The PDK used here is IHP SG13G2 with a modified .lib file: the timing, capacitance and power values were changed, while the .lef, .gds and wire RC files are unchanged. All results below are for the modified .lib, and differ from what the original PDK gives.

## src/rtl/irq_ctrl_pkg.sv

```systemverilog
// Shared constants for the m6502 interrupt aggregator: register map and field positions.
package irq_ctrl_pkg;
  localparam int MAX_SRC          = 8;
  localparam int ACTIVE_VALID_BIT = 7;

  localparam logic [2:0] IRQ_RAW     = 3'd0;
  localparam logic [2:0] IRQ_ENABLE  = 3'd1;
  localparam logic [2:0] IRQ_MODE    = 3'd2;
  localparam logic [2:0] IRQ_PENDING = 3'd3;
  localparam logic [2:0] IRQ_ACTIVE  = 3'd4;
  localparam logic [2:0] IRQ_SWSET   = 3'd5;
endpackage

```

## src/rtl/irq_prio_enc.sv

```systemverilog
// Combinational priority encoder: lowest-numbered asserted request wins.
module irq_prio_enc #(
  parameter int NUM_SRC = 8
) (
  input  logic [NUM_SRC-1:0] req,
  output logic               valid,
  output logic [2:0]         idx
);

  // Scan from the top down so the lowest set index is the last assignment.
  always_comb begin
    valid = |req;
    idx   = 3'd0;
    for (int i = NUM_SRC - 1; i >= 0; i--) begin
      if (req[i]) begin
        idx = 3'(i);
      end else begin
        idx = idx;
      end
    end
  end

endmodule

```

## src/rtl/irq_controller.sv

```systemverilog
// Memory-mapped interrupt aggregator: per-source edge/level capture, mask, priority, CPU request.
module irq_controller
  import irq_ctrl_pkg::*;
#(
  parameter int NUM_SRC = 8
) (
  input  logic               i_clk,
  input  logic               i_reset_n,
  input  logic [NUM_SRC-1:0] i_src,
  input  logic [2:0]         i_addr,
  input  logic [7:0]         i_data,
  input  logic               i_rw,
  input  logic               i_en,
  output logic [7:0]         o_data,
  output logic               o_irq
);

  logic [NUM_SRC-1:0] enable_r, mode_r, latch_r, src_q_r;
  logic [NUM_SRC-1:0] wdata_s, pending_s, rise_s, set_s, clr_s, latch_nxt_s, req_s;
  logic               wr_s, rd_s, act_valid_s;
  logic [2:0]         act_idx_s;
  logic [7:0]         active_s, rdata_s;

  assign wr_s      = i_en & ~i_rw;
  assign rd_s      = i_en & i_rw;
  assign wdata_s   = i_data[NUM_SRC-1:0];
  assign pending_s = (latch_r & mode_r) | (i_src & ~mode_r);
  assign rise_s    = i_src & ~src_q_r;
  assign req_s     = pending_s & enable_r;

  irq_prio_enc #(.NUM_SRC(NUM_SRC)) u_prio (
    .req   (req_s),
    .valid (act_valid_s),
    .idx   (act_idx_s)
  );

  // Next edge-latch value: sets beat W1C clears, and level-mode bits stay cleared.
  always_comb begin
    set_s = rise_s;
    clr_s = '0;
    if (wr_s && (i_addr == IRQ_SWSET)) begin
      set_s = rise_s | wdata_s;
    end else begin
      set_s = rise_s;
    end
    if (wr_s && (i_addr == IRQ_PENDING)) begin
      clr_s = wdata_s;
    end else begin
      clr_s = '0;
    end
    latch_nxt_s = mode_r & (set_s | (latch_r & ~clr_s));
  end

  // ACTIVE register image.
  always_comb begin
    active_s = 8'h00;
    if (act_valid_s) begin
      active_s[ACTIVE_VALID_BIT] = 1'b1;
      active_s[2:0]              = act_idx_s;
    end else begin
      active_s = 8'h00;
    end
  end

  // Read mux over pre-update register values.
  always_comb begin
    rdata_s = 8'h00;
    case (i_addr)
      IRQ_RAW:     rdata_s = 8'(i_src);
      IRQ_ENABLE:  rdata_s = 8'(enable_r);
      IRQ_MODE:    rdata_s = 8'(mode_r);
      IRQ_PENDING: rdata_s = 8'(pending_s);
      IRQ_ACTIVE:  rdata_s = active_s;
      default:     rdata_s = 8'h00;
    endcase
  end

  // State registers, bus writes, read-data capture and the CPU request flop.
  always_ff @(posedge i_clk) begin
    if (!i_reset_n) begin
      enable_r <= '0;
      mode_r   <= '0;
      latch_r  <= '0;
      src_q_r  <= '0;
      o_data   <= 8'h00;
      o_irq    <= 1'b0;
    end else begin
      src_q_r <= i_src;
      latch_r <= latch_nxt_s;
      o_irq   <= act_valid_s;
      if (wr_s && (i_addr == IRQ_ENABLE)) begin
        enable_r <= wdata_s;
      end else begin
        enable_r <= enable_r;
      end
      if (wr_s && (i_addr == IRQ_MODE)) begin
        mode_r <= wdata_s;
      end else begin
        mode_r <= mode_r;
      end
      if (rd_s) begin
        o_data <= rdata_s;
      end else begin
        o_data <= o_data;
      end
    end
  end

endmodule

```

## config.mk

```make
export PLATFORM = ihp-sg13g2
export DESIGN_NAME = irq_controller
export DESIGN_NICKNAME = d
export VERILOG_FILES = /design/src/rtl/irq_ctrl_pkg.sv /design/src/rtl/irq_prio_enc.sv /design/src/rtl/irq_controller.sv
export SDC_FILE = /design/constraint.sdc
export NUM_CORES = 1
export LEC_CHECK = 0
export BUFFER_PORTS_ARGS = -buffer_cell sg13g2_buf_2
export CAP_MARGIN = 10
export CELL_PAD_IN_SITES_DETAIL_PLACEMENT = 2
export CELL_PAD_IN_SITES_GLOBAL_PLACEMENT = 2
export CORE_MARGIN = 24
export CORE_UTILIZATION = 25
export CTS_BUF_LIST = sg13g2_buf_8
export DETAILED_ROUTE_END_ITERATION = 8
export GPL_TIMING_DRIVEN = 0
export LIB_FILES = /design/modified/sg13g2_stdcell_typ_1p20V_25C.lib
export PLACE_DENSITY_LB_ADDON = 0.1
export SLEW_MARGIN = 15
export SYNTH_ARGS = -nofsm -noshare
export SYNTH_HDL_FRONTEND = slang
export SYNTH_HIERARCHICAL = 1
export SYNTH_SLANG_ARGS = --single-unit
```

## constraint.sdc

```tcl
create_clock -name i_clk -period 1.75 [get_ports i_clk]
set_clock_uncertainty 0.15 [all_clocks]
set_input_delay 0.525 -clock i_clk [delete_from_list [all_inputs] [get_ports i_clk]]
set_output_delay 0.525 -clock i_clk [all_outputs]
set_load 0.01 [all_outputs]
```

## ihp-sg13g2_excerpts/config.mk

```make
# Some lines of ihp-sg13g2/config.mk
# The design's config.mk overrides what is set with ?=.
export DONT_USE_CELLS += \
sg13g2_lgcp_1 \
sg13g2_sighold \
sg13g2_slgcp_1 \
sg13g2_dfrbp_2
export IO_PLACER_V ?= Metal2
export IO_PLACER_H ?= Metal3
export MIN_ROUTING_LAYER    ?= Metal2
export MAX_ROUTING_LAYER    ?= Metal5
```

## ihp-sg13g2_excerpts/tech.lef

```lef
# Some lines of ihp-sg13g2/lef/sg13g2_tech.lef
LAYER Metal1
  TYPE ROUTING ;
  DIRECTION HORIZONTAL ;
  PITCH 0.42 ;
  WIDTH 0.16 ;
END Metal1
LAYER Metal2
  TYPE ROUTING ;
  DIRECTION VERTICAL ;
  PITCH 0.48 ;
  WIDTH 0.20 ;
END Metal2
LAYER Metal3
  TYPE ROUTING ;
  DIRECTION HORIZONTAL ;
  PITCH 0.42 ;
  WIDTH 0.20 ;
END Metal3
LAYER Metal4
  TYPE ROUTING ;
  DIRECTION VERTICAL ;
  PITCH 0.48 ;
  WIDTH 0.20 ;
END Metal4
LAYER Metal5
  TYPE ROUTING ;
  DIRECTION HORIZONTAL ;
  PITCH 0.42 ;
  WIDTH 0.20 ;
END Metal5
# Some lines of ihp-sg13g2/lef/sg13g2_stdcell.lef
SITE CoreSite
  CLASS CORE ;
  SIZE 0.48 BY 3.78 ;
END CoreSite
```

## ihp-sg13g2_excerpts/setRC.tcl

```tcl
# Some lines of ihp-sg13g2/setRC.tcl
# kohm/um and pF/um, for estimates until the routed wires are extracted.
set_layer_rc -layer Metal2 -resistance 2.53519E-03 -capacitance 1.69121E-04
set_layer_rc -layer Metal3 -resistance 1.54329E-03 -capacitance 1.82832E-04
set_layer_rc -layer Metal4 -resistance 6.31424E-04 -capacitance 1.66454E-04
set_layer_rc -layer Metal5 -resistance 6.84051E-04 -capacitance 8.57431E-05
set_wire_rc -signal -resistance 2.07259E-03 -capacitance 1.73072E-04
set_wire_rc -clock -resistance 2.48603E-03 -capacitance 1.44812E-04
```

## ihp-sg13g2_excerpts/modified/cells.lib

```liberty
/* modified .lib (not the original values) */
/* Excerpt of the modified library that the flow read. Cells: for some kinds of gate, the type with
   the most total area after synthesis of run 1. Some cells of the worst setup path after layout of
   run 1 are included. Some of that path's arcs have their delay table, with only the index points
   near the path's slews and loads. Of an arc's conditions, only those that set its delay on the
   path are kept. The other tables are samples, cut to their first index points. Everything else is
   left out. */
/* /design/modified/sg13g2_stdcell_typ_1p20V_25C.lib (modified) */
library (sg13g2_stdcell_typ_1p20V_25C) {
  delay_model : table_lookup;
  capacitive_load_unit (1,pf);
  leakage_power_unit : "1pW";
  time_unit : "1ns";
  voltage_unit : "1V";
  nom_voltage : 1.2;
  power_lut_template (POWER_7x7ds1) {
    variable_1 : input_transition_time;
    variable_2 : total_output_net_capacitance;
  }
  lu_table_template (TIMING_DELAY_7x7ds1) {
    variable_1 : input_net_transition;
    variable_2 : total_output_net_capacitance;
  }
  power_lut_template (passive_POWER_7x1ds1) {
    variable_1 : input_transition_time;
  }
  cell (sg13g2_a21oi_1) {
    area : 9.072;
    cell_leakage_power : 49.2251;
    pin (Y) {
      direction : "output";
      function : "!((A1*A2)+B1)";
      max_capacitance : 0.3;
      timing () {
        related_pin : "A1";
        timing_sense : negative_unate;
        timing_type : combinational;
        cell_rise (TIMING_DELAY_7x7ds1) {
          index_1 ("0.0186, 0.0966, 0.174");
          index_2 ("0.001, 0.0234, 0.039");
          values ( \
            "0.0342444, 0.130453, 0.196177", \
            "0.0530329, 0.154148, 0.220182", \
            "0.0633177, 0.17407, 0.240944" \
          );
        }
      }
    }
    pin (A1) {
      direction : "input";
      capacitance : 0.00316462;
    }
    pin (A2) {
      direction : "input";
      capacitance : 0.00320196;
    }
    pin (B1) {
      direction : "input";
      capacitance : 0.0030222;
    }
  }
  cell (sg13g2_and2_1) {
    area : 9.072;
    cell_leakage_power : 93.5748;
    pin (X) {
      direction : "output";
      function : "(A*B)";
      max_capacitance : 0.3;
      timing () {
        related_pin : "B";
        timing_sense : positive_unate;
        timing_type : combinational;
        cell_fall (TIMING_DELAY_7x7ds1) {
          index_1 ("0.0186, 0.0966");
          index_2 ("0.001, 0.0234");
          values ( \
            "0.0362524, 0.0695993", \
            "0.0574459, 0.09146" \
          );
        }
      }
      internal_power () {
        related_pin : "B";
        rise_power (POWER_7x7ds1) {
          index_1 ("0.0186, 0.0966");
          index_2 ("0.001, 0.0234, 0.039");
          values ( \
            "0.0112043, 0.0117813, 0.0117847", \
            "0.0108508, 0.0113673, 0.0115055" \
          );
        }
      }
    }
    pin (A) {
      direction : "input";
      capacitance : 0.0030765;
    }
    pin (B) {
      direction : "input";
      capacitance : 0.00306871;
    }
  }
  cell (sg13g2_buf_1) {
    area : 7.2576;
    cell_leakage_power : 63.9839;
    pin (X) {
      direction : "output";
      function : "A";
      max_capacitance : 0.3;
      timing () {
        related_pin : "A";
        timing_sense : positive_unate;
        timing_type : combinational;
        cell_fall (TIMING_DELAY_7x7ds1) {
          index_1 ("0.0186, 0.0966");
          index_2 ("0.039, 0.0648");
          values ( \
            "0.122786, 0.172144", \
            "0.152293, 0.201691" \
          );
        }
      }
    }
    pin (A) {
      direction : "input";
      capacitance : 0.00255763;
    }
  }
  cell (sg13g2_buf_4) {
    area : 14.5152;
    pin (X) {
      direction : "output";
      function : "A";
      max_capacitance : 1.2;
      timing () {
        related_pin : "A";
        timing_sense : positive_unate;
        timing_type : combinational;
        cell_fall (TIMING_DELAY_7x7ds1) {
          index_1 ("0.0186, 0.0966");
          index_2 ("0.001, 0.0936");
          values ( \
            "0.0537024, 0.108916", \
            "0.0858668, 0.141947" \
          );
        }
      }
    }
    pin (A) {
      direction : "input";
      capacitance : 0.00418343;
    }
  }
  cell (sg13g2_dfrbpq_1) {
    area : 48.9888;
    cell_leakage_power : 403.308;
    pin (Q) {
      direction : "output";
      function : "IQ";
      max_capacitance : 0.3;
      timing () {
        related_pin : "CLK";
        timing_sense : non_unate;
        timing_type : rising_edge;
        cell_rise (TIMING_DELAY_7x7ds1) {
          index_1 ("0.0186, 0.0966, 0.174");
          index_2 ("0.001, 0.0234, 0.039");
          values ( \
            "0.0875347, 0.124071, 0.148328", \
            "0.108574, 0.145433, 0.169755", \
            "0.122949, 0.15974, 0.184056" \
          );
        }
      }
    }
    pin (CLK) {
      direction : "input";
      capacitance : 0.0034898;
      internal_power () {
        rise_power (passive_POWER_7x1ds1) {
          index_1 ("0.0186, 0.0966, 0.174");
          values ( \
            "0.0152446, 0.0147115, 0.0147479" \
          );
        }
      }
    }
    pin (D) {
      direction : "input";
      capacitance : 0.00178872;
    }
    pin (RESET_B) {
      direction : "input";
      capacitance : 0.00640919;
    }
    ff (IQ,IQN) {
      clear : "RESET_B'";
      clocked_on : "CLK";
      next_state : "D";
    }
  }
  cell (sg13g2_inv_1) {
    area : 5.4432;
    cell_leakage_power : 34.0217;
    pin (Y) {
      direction : "output";
      function : "!(A)";
      max_capacitance : 0.3;
      timing () {
        related_pin : "A";
        timing_sense : negative_unate;
        timing_type : combinational;
        cell_rise (TIMING_DELAY_7x7ds1) {
          index_1 ("0.0186, 0.0966, 0.174");
          index_2 ("0.001, 0.0234, 0.039");
          values ( \
            "0.0183026, 0.0755582, 0.114042", \
            "0.0354517, 0.113367, 0.153384", \
            "0.0440188, 0.143317, 0.188001" \
          );
        }
      }
    }
    pin (A) {
      direction : "input";
      capacitance : 0.00272408;
    }
  }
  cell (sg13g2_mux2_1) {
    area : 18.144;
    cell_leakage_power : 167.511;
    pin (X) {
      direction : "output";
      function : "(!S*A0)+(S*A1)";
      max_capacitance : 0.3;
      timing () {
        related_pin : "S";
        timing_sense : negative_unate;
        timing_type : combinational;
        when : "(A0 * !A1)";
        cell_fall (TIMING_DELAY_7x7ds1) {
          index_1 ("0.3294, 0.6408, 1.263");
          index_2 ("0.001, 0.0234, 0.039");
          values ( \
            "0.138745, 0.179653, 0.202158", \
            "0.166419, 0.207342, 0.229905", \
            "0.204748, 0.246116, 0.268655" \
          );
        }
      }
      internal_power () {
        related_pin : "S";
        rise_power (POWER_7x7ds1) {
          index_1 ("0.0186, 0.0966, 0.174");
          index_2 ("0.001, 0.0234, 0.039");
          values ( \
            "0.0084414, 0.00879535, 0.00882093", \
            "0.00835645, 0.00869246, 0.00874677", \
            "0.00832743, 0.0085976, 0.00865489" \
          );
        }
      }
    }
    pin (A0) {
      direction : "input";
      capacitance : 0.00322544;
    }
    pin (A1) {
      direction : "input";
      capacitance : 0.00334615;
    }
    pin (S) {
      direction : "input";
      capacitance : 0.00585836;
    }
  }
  cell (sg13g2_nand2_1) {
    area : 7.2576;
    cell_leakage_power : 69.8712;
    pin (Y) {
      direction : "output";
      function : "!(A*B)";
      max_capacitance : 0.3;
      timing () {
        related_pin : "A";
        timing_sense : negative_unate;
        timing_type : combinational;
        cell_rise (TIMING_DELAY_7x7ds1) {
          index_1 ("0.0186, 0.0966, 0.174");
          index_2 ("0.001, 0.0234");
          values ( \
            "0.0168113, 0.0642766", \
            "0.0323421, 0.0958396", \
            "0.0400927, 0.120848" \
          );
        }
      }
    }
    pin (A) {
      direction : "input";
      capacitance : 0.00305909;
    }
    pin (B) {
      direction : "input";
      capacitance : 0.00315681;
    }
  }
  cell (sg13g2_nor2b_1) {
    area : 9.072;
    cell_leakage_power : 112.022;
    pin (Y) {
      direction : "output";
      function : "!(A+!B_N)";
      max_capacitance : 0.3;
    }
    pin (A) {
      direction : "input";
      capacitance : 0.00365435;
    }
    pin (B_N) {
      direction : "input";
      capacitance : 0.00283241;
    }
  }
  cell (sg13g2_nor4_2) {
    area : 21.7728;
    pin (Y) {
      direction : "output";
      function : "!(A+B+C+D)";
      max_capacitance : 0.6;
      timing () {
        related_pin : "C";
        timing_sense : negative_unate;
        timing_type : combinational;
        cell_rise (TIMING_DELAY_7x7ds1) {
          index_1 ("0.0966, 0.174, 0.3294");
          index_2 ("0.0468, 0.078, 0.1296");
          values ( \
            "0.302324, 0.444774, 0.680086", \
            "0.321026, 0.46366, 0.699188", \
            "0.358921, 0.502894, 0.738558" \
          );
        }
      }
    }
    pin (A) {
      direction : "input";
      capacitance : 0.0071986;
    }
    pin (B) {
      direction : "input";
      capacitance : 0.00714645;
    }
    pin (C) {
      direction : "input";
      capacitance : 0.00709007;
    }
    pin (D) {
      direction : "input";
      capacitance : 0.00691746;
    }
  }
  cell (sg13g2_o21ai_1) {
    area : 9.072;
    cell_leakage_power : 53.1888;
    pin (Y) {
      direction : "output";
      function : "!((A1+A2)*B1)";
      max_capacitance : 0.3;
      timing () {
        related_pin : "A1";
        timing_sense : negative_unate;
        timing_type : combinational;
        cell_rise (TIMING_DELAY_7x7ds1) {
          index_1 ("0.0186, 0.0966");
          index_2 ("0.001, 0.0234, 0.039");
          values ( \
            "0.0387681, 0.129704, 0.191971", \
            "0.055302, 0.148499, 0.21093" \
          );
        }
      }
    }
    pin (A1) {
      direction : "input";
      capacitance : 0.00458531;
    }
    pin (A2) {
      direction : "input";
      capacitance : 0.00454322;
    }
    pin (B1) {
      direction : "input";
      capacitance : 0.0043651;
    }
  }
  cell (sg13g2_or2_1) {
    area : 9.072;
    cell_leakage_power : 72.3838;
    pin (X) {
      direction : "output";
      function : "(A+B)";
      max_capacitance : 0.3;
      timing () {
        related_pin : "A";
        timing_sense : positive_unate;
        timing_type : combinational;
        cell_rise (TIMING_DELAY_7x7ds1) {
          index_1 ("0.0186, 0.0966, 0.174");
          index_2 ("0.001, 0.0234, 0.039");
          values ( \
            "0.0349474, 0.0758514, 0.10278", \
            "0.0579888, 0.0992174, 0.126179", \
            "0.0728481, 0.114616, 0.141552" \
          );
        }
      }
    }
    pin (A) {
      direction : "input";
      capacitance : 0.00264156;
    }
    pin (B) {
      direction : "input";
      capacitance : 0.00245792;
    }
  }
  cell (sg13g2_tiehi) {
    area : 7.2576;
    cell_leakage_power : 51.6788;
    pin (L_HI) {
      direction : "output";
      function : "1";
    }
  }
}
```

The following results are with the modified .lib, not the original.
# Word level (Yosys, flattened, before mapping)
# Cells that the tools add are included.
[word_totals]
register_bits = 41
out_inout_bits = 9
word_cells = 45
[op_classes]
eq_ne = 5
n_mux = 13
n_bitwise = 15
n_reduce_logical = 6
[ops]
columns = ["operator", "n"]
rows = [
  ["8-bit bitwise AND", 6],
  ["8-bit one-hot mux with 5 select lines", 1],
  ["3-bit 2-to-1 mux", 9],
  ["8-bit inverter", 3],
  ["8-bit OR", 3],
  ["8-bit 2-to-1 mux", 2],
  ["8-bit OR reduction", 1],
  ["3-bit by 2-bit == test with 1-bit output (second input constant)", 2],
  ["3-bit == test (second input constant)", 2],
  ["1-bit logical AND", 4],
  ["3-bit by 1-bit == test with 1-bit output (second input constant)", 1],
  ["3-bit logical NOT", 1],
  ["1-bit bitwise AND", 2],
  ["1-bit 2-to-1 mux", 1],
  ["1-bit inverter", 1],
]

# Longest topological paths before layout
# Gate-level depths: netlist of run 1.
[depth]
depth_word = 14
depth_mapped = 9
depth_no_buf = 9

# By module
# The synthesis of run 1 kept the hierarchy.
[modules_own_cells]
columns = ["mod", "n_inst", "cells_each", "area_each_um2", "seq_area_each_um2"]
rows = [
  ["irq_controller", 1, 247, 4116.4, 2008.5],
  ["irq_prio_enc", 1, 16, 156.0, 0.0],
]

# Worst setup path after synthesis of run 1
# OpenSTA, ideal clock, no wires.
[synth_path]
kind = "input -> register"
start = "input port i_src[7]"
end = "register o_data[1]"
setup_ns = 0.070
arrival_time_ns = 1.072
t_required_ns = 1.530
path_slack_ns = 0.458
stages = 8
n_path_buf = 0
cell_sequence = "mux2_1 > and2_1 > nor4_2 > nand2_1 > nand3b_1 > o21ai_1 > a221oi_1 > a21oi_1"
[synth_between]
elab_cells_between_ends = 14
[synth_lines]
columns = ["element", "line_no", "source"]
rows = [
  ["from (decl)", "irq_controller.sv:9", "input logic [NUM_SRC-1:0] i_src,"],
  ["8-bit bitwise AND", "irq_controller.sv:27", "assign pending_s = (latch_r & mode_r) | (i_src & ~mode_r);"],
  ["8-bit OR", "irq_controller.sv:27", ""],
  ["8-bit bitwise AND", "irq_controller.sv:29", "assign req_s = pending_s & enable_r;"],
  ["named net req_s[7]", "irq_controller.sv:19", "logic [NUM_SRC-1:0] wdata_s, pending_s, rise_s, set_s, clr_s, latch_nxt_s, req_s;"],
  ["8-bit OR reduction", "irq_prio_enc.sv:12", "valid = |req;"],
  ["named net act_valid_s", "irq_controller.sv:20", "logic wr_s, rd_s, act_valid_s;"],
  ["3-bit 2-to-1 mux", "irq_controller.sv:57", "if (act_valid_s) begin"],
  ["8-bit one-hot mux with 5 select lines", "irq_controller.sv:68", "case (i_addr)"],
  ["to (signal assigned)", "irq_controller.sv:102", "o_data <= rdata_s;"],
  ["to (signal assigned)", "irq_controller.sv:104", "o_data <= o_data;"],
  ["to (decl)", "irq_controller.sv:14", "output logic [7:0] o_data,"],
]
# The timed path passes the listed nets, and every way through them passes these cells.
# A chain may end at the register's enable or synchronous reset.

# Final worst setup path of run 1
[layout_path]
start = "input port i_addr[2]"
end = "register mode_r[7]"
[layout_between]
elab_chain_len = 2
[layout_lines]
columns = ["element", "line_no", "source"]
rows = [
  ["from (decl)", "irq_controller.sv:10", "input logic [2:0] i_addr,"],
  ["3-bit by 2-bit == test with 1-bit output", "irq_controller.sv:96", "if (wr_s && (i_addr == IRQ_MODE)) begin"],
  ["1-bit logical AND", "irq_controller.sv:96", ""],
  ["to (signal assigned)", "irq_controller.sv:97", "mode_r <= wdata_s;"],
  ["to (signal assigned)", "irq_controller.sv:99", "mode_r <= mode_r;"],
  ["to (decl)", "irq_controller.sv:18", "logic [NUM_SRC-1:0] enable_r, mode_r, latch_r, src_q_r;"],
]
# Every way passes these cells.

# The excerpt's cells in the synthesized netlist of run 1
[synth_cell_usage]
columns = ["lib_cell", "n", "total_area_um2"]
rows = [
  ["dfrbpq_1", 41, 2008.5],
  ["mux2_1", 26, 471.7],
  ["and2_1", 38, 344.7],
  ["a21oi_1", 25, 226.8],
  ["o21ai_1", 22, 199.6],
  ["inv_1", 22, 119.8],
  ["nand2_1", 14, 101.6],
  ["nor2b_1", 9, 81.6],
  ["buf_1", 11, 79.8],
  ["nor4_2", 2, 43.5],
  ["or2_1", 2, 18.1],
  ["buf_4", 1, 14.5],
  ["tiehi", 1, 7.3],
  ["other types (16)", 49, 554.8],
  ["total", 263, 4272.5],
]

# Slew, load and delay along the final worst setup path of run 1
# Loads are pin plus wire capacitance. Wire resistance can move a delay away from a plain table lookup.
[layout_launch]
kind = "input -> register"
input_arrival_ns = 0.5250
[layout_path_arcs]
columns = ["lib_cell", "arc", "edge_in_out", "wire_delay_in_ns", "input_transition_ns", "load_cap_pF", "arc_delay_ns"]
rows = [
  ["buf_4", "A to X", "fall to fall", 0.0001, 0.0002, 0.0125, 0.0529],
  ["buf_1", "A to X", "fall to fall", 0.0002, 0.0204, 0.0436, 0.1317],
  ["nor4_2", "C to Y", "fall to rise", 0.0009, 0.1199, 0.0912, 0.5099],
  ["mux2_1", "S to X", "rise to fall", 0.0008, 0.6114, 0.0046, 0.1703],
  ["and2_1", "B to X", "fall to fall", 0.0000, 0.0277, 0.0024, 0.0409],
]
[layout_capture]
arrival_time_ns = 1.4327
t_required_ns = 1.6891
path_slack_ns = 0.2564

The following results are with the modified .lib, not the original.
==> results of run 1 <==
synth_stat cells:
cell,instances,area share
sg13g2_a21o_1,3,0.0089
sg13g2_a21oi_1,25,0.053
sg13g2_a221oi_1,4,0.014
sg13g2_a22oi_1,12,0.030
sg13g2_and2_1,38,0.081
sg13g2_and3_1,1,0.0030
sg13g2_buf_1,11,0.019
sg13g2_buf_2,1,0.0021
sg13g2_buf_4,1,0.0034
sg13g2_buf_8,1,0.0055
sg13g2_dfrbpq_1,41,0.47
sg13g2_inv_1,22,0.028
sg13g2_mux2_1,26,0.11
sg13g2_nand2_1,14,0.024
sg13g2_nand2b_1,7,0.015
sg13g2_nand2b_2,1,0.0034
sg13g2_nand3_1,3,0.0064
sg13g2_nand3b_1,7,0.021
sg13g2_nor2_1,4,0.0068
sg13g2_nor2_2,1,0.0025
sg13g2_nor2b_1,9,0.019
sg13g2_nor2b_2,1,0.0030
sg13g2_nor3_1,1,0.0021
sg13g2_nor3_2,1,0.0038
sg13g2_nor4_2,2,0.010
sg13g2_o21ai_1,22,0.047
sg13g2_or2_1,2,0.0042
sg13g2_or2_2,1,0.0025
sg13g2_tiehi,1,0.0017
worst max-delay path, stage by stage:
cell and delay, ns:
sg13g2_buf_4 0.05, sg13g2_buf_1 0.13, sg13g2_nor4_2 0.51, sg13g2_mux2_1 0.17, sg13g2_and2_1 0.04
state kept, by name (all words and copies together) (netlist names):
register  count
src_q_r       8
enable_r      8
o_data        8
o_irq         1
mode_r        8
latch_r       8
final timing paths:
path,from,endpoint,slack [ns],cells after the start
worst max register to register,mode_r[6],o_data[2],0.66,8
worst min-delay path,mode_r[1],latch_r[1],0.03,2
worst max-delay path,i_addr[2],mode_r[7],0.26,5
worst min register to register,mode_r[1],latch_r[1],0.03,2
final cells by class:
class,instances,area (um2),area share
tie cells,41,298,0.0578
plain buffers,14,127,0.0247
clock buffers,9,212,0.0412
clock inverters,7,38.1,0.00740
repair buffers,39,334,0.0649
multi-input cells,185,2010,0.391
flip-flops and latches,41,2010,0.390
inverters,22,120,0.0233
per-layer routing:
layer   track usage  wire length [um]
Metal2        0.119              5860
Metal3       0.0817              5190
Metal4            0                66
Metal5            0                 0
logic make-up (layout without fill, tap and decap cells):
family	count (synthesis)	count (layout)
DFF	41	41
AOI/OAI and AO/OA	66	66
buffers and inverters	36	91
muxes	26	26
other	1	41
and+or+nand+nor	93	93
power groups by stage:
stage          registers [W]  clock network, W  logic, W
2_1_floorplan        0.00182                 0  0.000110
3_3_place_gp         0.00182                 0  0.000188
3_5_place_dp         0.00182                 0  0.000198
4_1_cts              0.00180          0.000939  0.000199
5_1_grt              0.00180          0.000988  0.000217
6_report             0.00180          0.000912  0.000196
stage by stage:
| stage | cells | cell area (um2) | hold slack, ns | util | worst slack (ns) |
|---|---|---|---|---|---|
| 3_3_place_gp | 331 | 4820 | 0.0224 | 0.296 | 0.0903 |
| 6_report | 358 | 5150 | 0.0297 | 0.316 | 0.256 |
| 5_1_grt | 358 | 5150 | 0.0408 | 0.316 | 0.182 |
| 3_5_place_dp | 342 | 4900 | 0.0243 | 0.301 | 0.0675 |
| 2_1_floorplan | 303 | 4560 | 0.0116 | - | 0.458 |
| 4_1_cts | 358 | 5150 | 0.0302 | 0.316 | 0.233 |
==> impl_metrics.sql, run 1 <==
INSERT INTO impl_metrics (metric_group, metric, value, unit) VALUES
('status', 'outcome', 'finished, final reports clean', ''),
('worst_setup_path', 'setup.worst_path.class', 'in2reg', ''),
('clock_network', 'clk_path_buf_depth', '2', ''),
('pwr', 'netSwitchingPower', '0.000433', 'W'),
('synth', 'seq_area_frac_synth', '0.470', ''),
('route', 'drt_pre_antenna_iters', '4', ''),
('synth', 'synth.distinct_cells', '29', ''),
('clock_network', 'post_cts_repair_resize_count', '0', ''),
('sta', 'grt_setup_unrepaired', 'no', ''),
('route', 'wire_per_inst', '31.1', 'um'),
('sta', 'period_minus_slack', '1.49', 'ns'),
('worst_setup_path', 'crit_required', '1.69', 'ns'),
('sta', 'worst_slew_pin_slew', '0.611', 'ns'),
('pwr', 'share_clk_of_total_power', '0.314', ''),
('sta', 'finalSetupViolations', '0', ''),
('pwr', 'power.leakage', '610', 'nW'),
('floorplanning', 'floorplan.die.height', '179', 'um'),
('placement', 'dp.final_hpwl', '8390', 'um'),
('clock_network', 'cts_htree_levels', '3', ''),
('pwr', 'seqPwrFrac', '0.619', ''),
('pwr', 'switching_share_of_total_power', '0.149', ''),
('route', 'detail_route.iter0.violations', '50', ''),
('clock_network', 'clock-root-buffer', 'sg13g2_buf_8', ''),
('synth', 'fraction_of_the_mapped_netlist_area_in_simple_logic_gates', '0.207', ''),
('worst_setup_path', 'start_kind', 'input port', ''),
('run', 'count_of_maximum_capacitance_violations', '0', ''),
('route', 'post-route-drc-count', '0', ''),
('clock_network', 'cts.sinks', '41', ''),
('synth', 'synth_comb_area_leader', 'simple AND/OR/NAND/NOR gates', ''),
('synth', 'muxShareOfSynthArea', '0.110', ''),
('clock_network', 'cts_setup_buffers', '0', ''),
('pwr', 'worst_ir_drop_vdd', '10900', 'uV'),
('sta', 'setup_tns', '0', 'ns'),
('grt', 'grt_pass1_vias', '2245', ''),
('synth', 'synth_compound_area_frac', '0.153', ''),
('worst_hold_path', 'worstHoldPathType', 'reg2reg', ''),
('placement', 'port_buffers', '28', ''),
('clock_network', 'holdBufCountCts', '0', ''),
('clock_network', 'clock_latency', '0.15', 'ns'),
('synth', 'yosys_warnings', '4', ''),
('sta', 'slew_violations', '0', ''),
('placement', 'placer_s_final_routability_congestion_estimate', '0.471', ''),
('floorplanning', 'placementRows', '33', ''),
('route', 'vias', '1962', ''),
('sta', 'slew_headroom', '0.756', ''),
('route', 'routed_wl', '11100', 'um'),
('grt', 'grt-ovfl-total', '0', ''),
('sta', 'post-route-period-util', '0.853', ''),
('floorplanning', 'boundaryPins', '32', ''),
('route', 'final_antenna_net_count', '0', ''),
('cells_and_area', 'number_of_antenna_diodes', '0', ''),
('sta', 'max_freq', '670', 'MHz'),
('clock_network', 'tritoncts', 'built', ''),
('cells_and_area', 'layout.nets', '376', ''),
('pwr', 'powerDensity', '565', 'nW/um2'),
('sta', 'drv_fanout', '0', ''),
('grt', 'grt_max_degree', '9', ''),
('floorplanning', 'floorplan.die_area', '31900', 'um2'),
('cells_and_area', 'syn_to_final_growth', '20.5', '%'),
('sta', 'hold_viol', '0', ''),
('synth', 'instance_count_of_the_mapped_netlist', '263', ''),
('pwr', 'p_comb_frac', '0.067', ''),
('synth', 'post_synth.cell_area_avg', '16.2', 'um2'),
('synth', 'synth-seq-cells', '41', ''),
('floorplanning', 'fp.dieW', '179', 'um'),
('worst_setup_path', 'capturing_element_type_of_the_critical_path', 'flip-flop', ''),
('synth', 'netlist_area', '4270', 'um2'),
('grt', 'antenna_found_initial', '0', ''),
('cells_and_area', 'final_layout_size_suffix_gt1_frac', '0.131', ''),
('floorplanning', 'floorplan.initialDensity', '0.262', ''),
('cells_and_area', 'fillCellCount', '1178', ''),
('route', 'avgViaCountPerCell', '5.48', ''),
('grt', 'globalRouteTotalUtil', '0.0492', ''),
('cells_and_area', 'most-common-layout-cells', 'sg13g2_dfrbpq_1, sg13g2_tiehi, sg13g2_and2_1', ''),
('worst_setup_path', 'critical_path.max_fanout', '8', ''),
('floorplanning', 'design.core.area', '16300', 'um2'),
('pwr', 'intPower', '0.00247', 'W'),
('synth', 'synth_xor_area_frac', '0', ''),
('pwr', 'design_power_total', '0.00291', 'W'),
('worst_setup_path', 'critPathArrivalTime', '1.43', 'ns'),
('clock_network', 'clk_transition_reported_paths', '0.03', 'ns'),
('floorplanning', 'taps', '0', ''),
('clock_network', 'number_of_buffers_inserted_during_clock_tree_synthesis', '9', ''),
('grt', 'grt_first_pass_wirelength', '16500', 'um');
Power figures use the tool's default switching activity.
==> run 2: changes to the inputs <==
--- a/config.mk
+++ b/config.mk
@@ -5,7 +5,6 @@
 export SDC_FILE = /design/constraint.sdc
 export NUM_CORES = 1
 export LEC_CHECK = 0
-export BUFFER_PORTS_ARGS = -buffer_cell sg13g2_buf_2
 export CAP_MARGIN = 10
 export CELL_PAD_IN_SITES_DETAIL_PLACEMENT = 2
 export CELL_PAD_IN_SITES_GLOBAL_PLACEMENT = 2
@@ -13,6 +12,7 @@
 export CORE_UTILIZATION = 25
 export CTS_BUF_LIST = sg13g2_buf_8
 export DETAILED_ROUTE_END_ITERATION = 8
+export DONT_BUFFER_PORTS = 1
 export GPL_TIMING_DRIVEN = 0
 export LIB_FILES = /design/modified/sg13g2_stdcell_typ_1p20V_25C.lib
 export PLACE_DENSITY_LB_ADDON = 0.1
The following results are with the modified .lib, not the original.
==> run 2 against run 1 <==
Combinational power down 23%. First-iteration DRC count up 20%. Worst hold slack lost 0.0018 ns. Cell count down 7.8%. Sequential power about the same. Non-clock buffer count fell by 28. Total power down 1.7%. Critical path depth unchanged. Critical path type unchanged.
==> impl_metrics.sql, run 2 (same netlist as run 1, synthesis figures left out) <==
INSERT INTO impl_metrics (metric_group, metric, value, unit) VALUES
('status', 'outcome', 'finished, final reports clean', ''),
('placement', 'postPlaceCellArea', '4640', 'um2'),
('clock_network', 'cts_htree_levels', '3', ''),
('clock_network', 'post_cts_repair_resize_count', '0', ''),
('route', 'routed_wl', '11000', 'um'),
('floorplanning', 'boundaryPins', '32', ''),
('cells_and_area', 'final_instance_area', '4890', 'um2'),
('worst_setup_path', 'critPathLaunch', 'i_addr[2]', ''),
('worst_hold_path', 'worstHoldPathType', 'reg2reg', ''),
('clock_network', 'clock-root-buffer', 'sg13g2_buf_8', ''),
('floorplanning', 'taps', '0', ''),
('cells_and_area', 'syn_to_final_growth', '14.5', '%'),
('floorplanning', 'floorplan.initialDensity', '0.262', ''),
('clock_network', 'clk_path_buf_depth', '2', ''),
('run', 'count_of_maximum_capacitance_violations', '0', ''),
('worst_setup_path', 'setup.worst_path.class', 'in2reg', ''),
('cells_and_area', 'most-common-layout-cells', 'sg13g2_dfrbpq_1, sg13g2_tiehi, sg13g2_and2_1', ''),
('route', 'final_antenna_net_count', '0', ''),
('sta', 'timing.hold.ws', '0.0279', 'ns'),
('floorplanning', 'placementRows', '33', ''),
('sta', 'setup_tns', '0', 'ns'),
('sta', 'drv_fanout', '0', ''),
('grt', 'antenna_found_initial', '0', ''),
('pwr', 'power.leakage', '626', 'nW'),
('pwr', 'powerDensity', '584', 'nW/um2'),
('cells_and_area', 'final_layout_size_suffix_gt1_frac', '0.0576', ''),
('worst_setup_path', 'start_kind', 'input port', ''),
('worst_setup_path', 'crit_required', '1.69', 'ns'),
('sta', 'worst_slew_pin_slew', '0.612', 'ns'),
('floorplanning', 'floorplan.die_area', '31900', 'um2'),
('cells_and_area', 'layout.nets', '348', ''),
('floorplanning', 'design.core.area', '16300', 'um2'),
('clock_network', 'number_of_buffers_inserted_during_clock_tree_synthesis', '9', ''),
('sta', 'hold_viol', '0', ''),
('route', 'vias', '1853', ''),
('pwr', 'worst_ir_drop_vdd', '3540', 'uV'),
('sta', 'post-route-period-util', '0.852', ''),
('placement', 'port_buffers', '0', ''),
('sta', 'finalSetupViolations', '0', ''),
('grt', 'grt-ovfl-total', '0', ''),
('clock_network', 'holdBufCountCts', '0', ''),
('sta', 'grt_setup_unrepaired', 'no', ''),
('worst_setup_path', 'critical_path.max_fanout', '8', ''),
('worst_hold_path', 'min-delay-start', 'latch_r[7]', ''),
('clock_network', 'cts.sinks', '41', ''),
('placement', 'dp.cells', '314', ''),
('grt', 'grt_first_pass_wirelength', '16300', 'um'),
('route', 'post-route-drc-count', '0', ''),
('route', 'avgViaCountPerCell', '5.62', ''),
('route', 'drt_pre_antenna_iters', '4', ''),
('placement', 'placer_s_final_routability_congestion_estimate', '0.465', ''),
('placement', 'dp.final_hpwl', '8390', 'um'),
('clock_network', 'clk_transition_reported_paths', '0.03', 'ns'),
('sta', 'max_freq', '670', 'MHz'),
('sta', 'period_minus_slack', '1.49', 'ns'),
('pwr', 'design_power_total', '0.00286', 'W'),
('route', 'wire_per_inst', '33.4', 'um'),
('floorplanning', 'fp.dieW', '179', 'um'),
('clock_network', 'tritoncts', 'built', ''),
('cells_and_area', 'post_layout_nonfiller_instances', '330', ''),
('grt', 'grt_pass1_vias', '2141', ''),
('cells_and_area', 'number_of_antenna_diodes', '0', ''),
('worst_setup_path', 'reg2reg_from', 'mode_r[6]', ''),
('sta', 'slew_headroom', '0.756', ''),
('route', 'detail_route.iter0.violations', '60', ''),
('clock_network', 'cts_setup_buffers', '0', ''),
('grt', 'globalRouteTotalUtil', '0.0491', ''),
('floorplanning', 'floorplan.die.height', '179', 'um'),
('worst_setup_path', 'critPathArrivalTime', '1.43', 'ns'),
('worst_setup_path', 'capturing_element_type_of_the_critical_path', 'flip-flop', ''),
('sta', 'slew_violations', '0', ''),
('grt', 'grt_max_degree', '9', ''),
('clock_network', 'clock_latency', '0.16', 'ns');
-- run 2: metrics by stage --
stage | util | setup WS (ns)
detailed placement | 0.285 | 0.0867
global placement | 0.280 | 0.171
finish | 0.300 | 0.258
global route | 0.300 | 0.190
CTS | 0.300 | 0.253
floorplan | - | 0.458
-- run 2: final timing paths --
path	end	cells after the start	slack (ns)
worst max register to register	o_data[2]	8	0.64
worst min register to register	latch_r[7]	2	0.03
worst min-delay path	latch_r[7]	2	0.03
worst max-delay path	mode_r[4]	5	0.26
-- run 2: critical path, stage by stage --
cell and delay, ns:
sg13g2_buf_4 0.05, sg13g2_buf_1 0.13, sg13g2_nor4_2 0.51, sg13g2_mux2_1 0.17, sg13g2_and2_1 0.04
-- run 2: layout make-up --
type | count | area (um2)
tie | 41 | 298
inverter | 22 | 120
sequential | 41 | 2010
buffer | 14 | 127
multi-input combinational | 185 | 2010
fill | 1170 | 11400
clock inverter | 7 | 38.1
timing repair buffer | 11 | 79.8
clock buffer | 9 | 212
-- run 2: metal layers --
metal	part of all wire	wire, um	global-route usage
Metal4	0.0011	12	0
Metal3	0.48	5340	0.0866
Metal2	0.51	5680	0.112
Metal5	0	0	0
-- run 2: power breakdown --
| part | internal, W | switching [W] | total (W) |
|---|---|---|---|
| Sequential | 0.00179 | 0.0000126 | 0.00180 |
| Combinational | 0.0000647 | 0.0000854 | 0.000150 |
| Clock | 0.000593 | 0.000310 | 0.000904 |
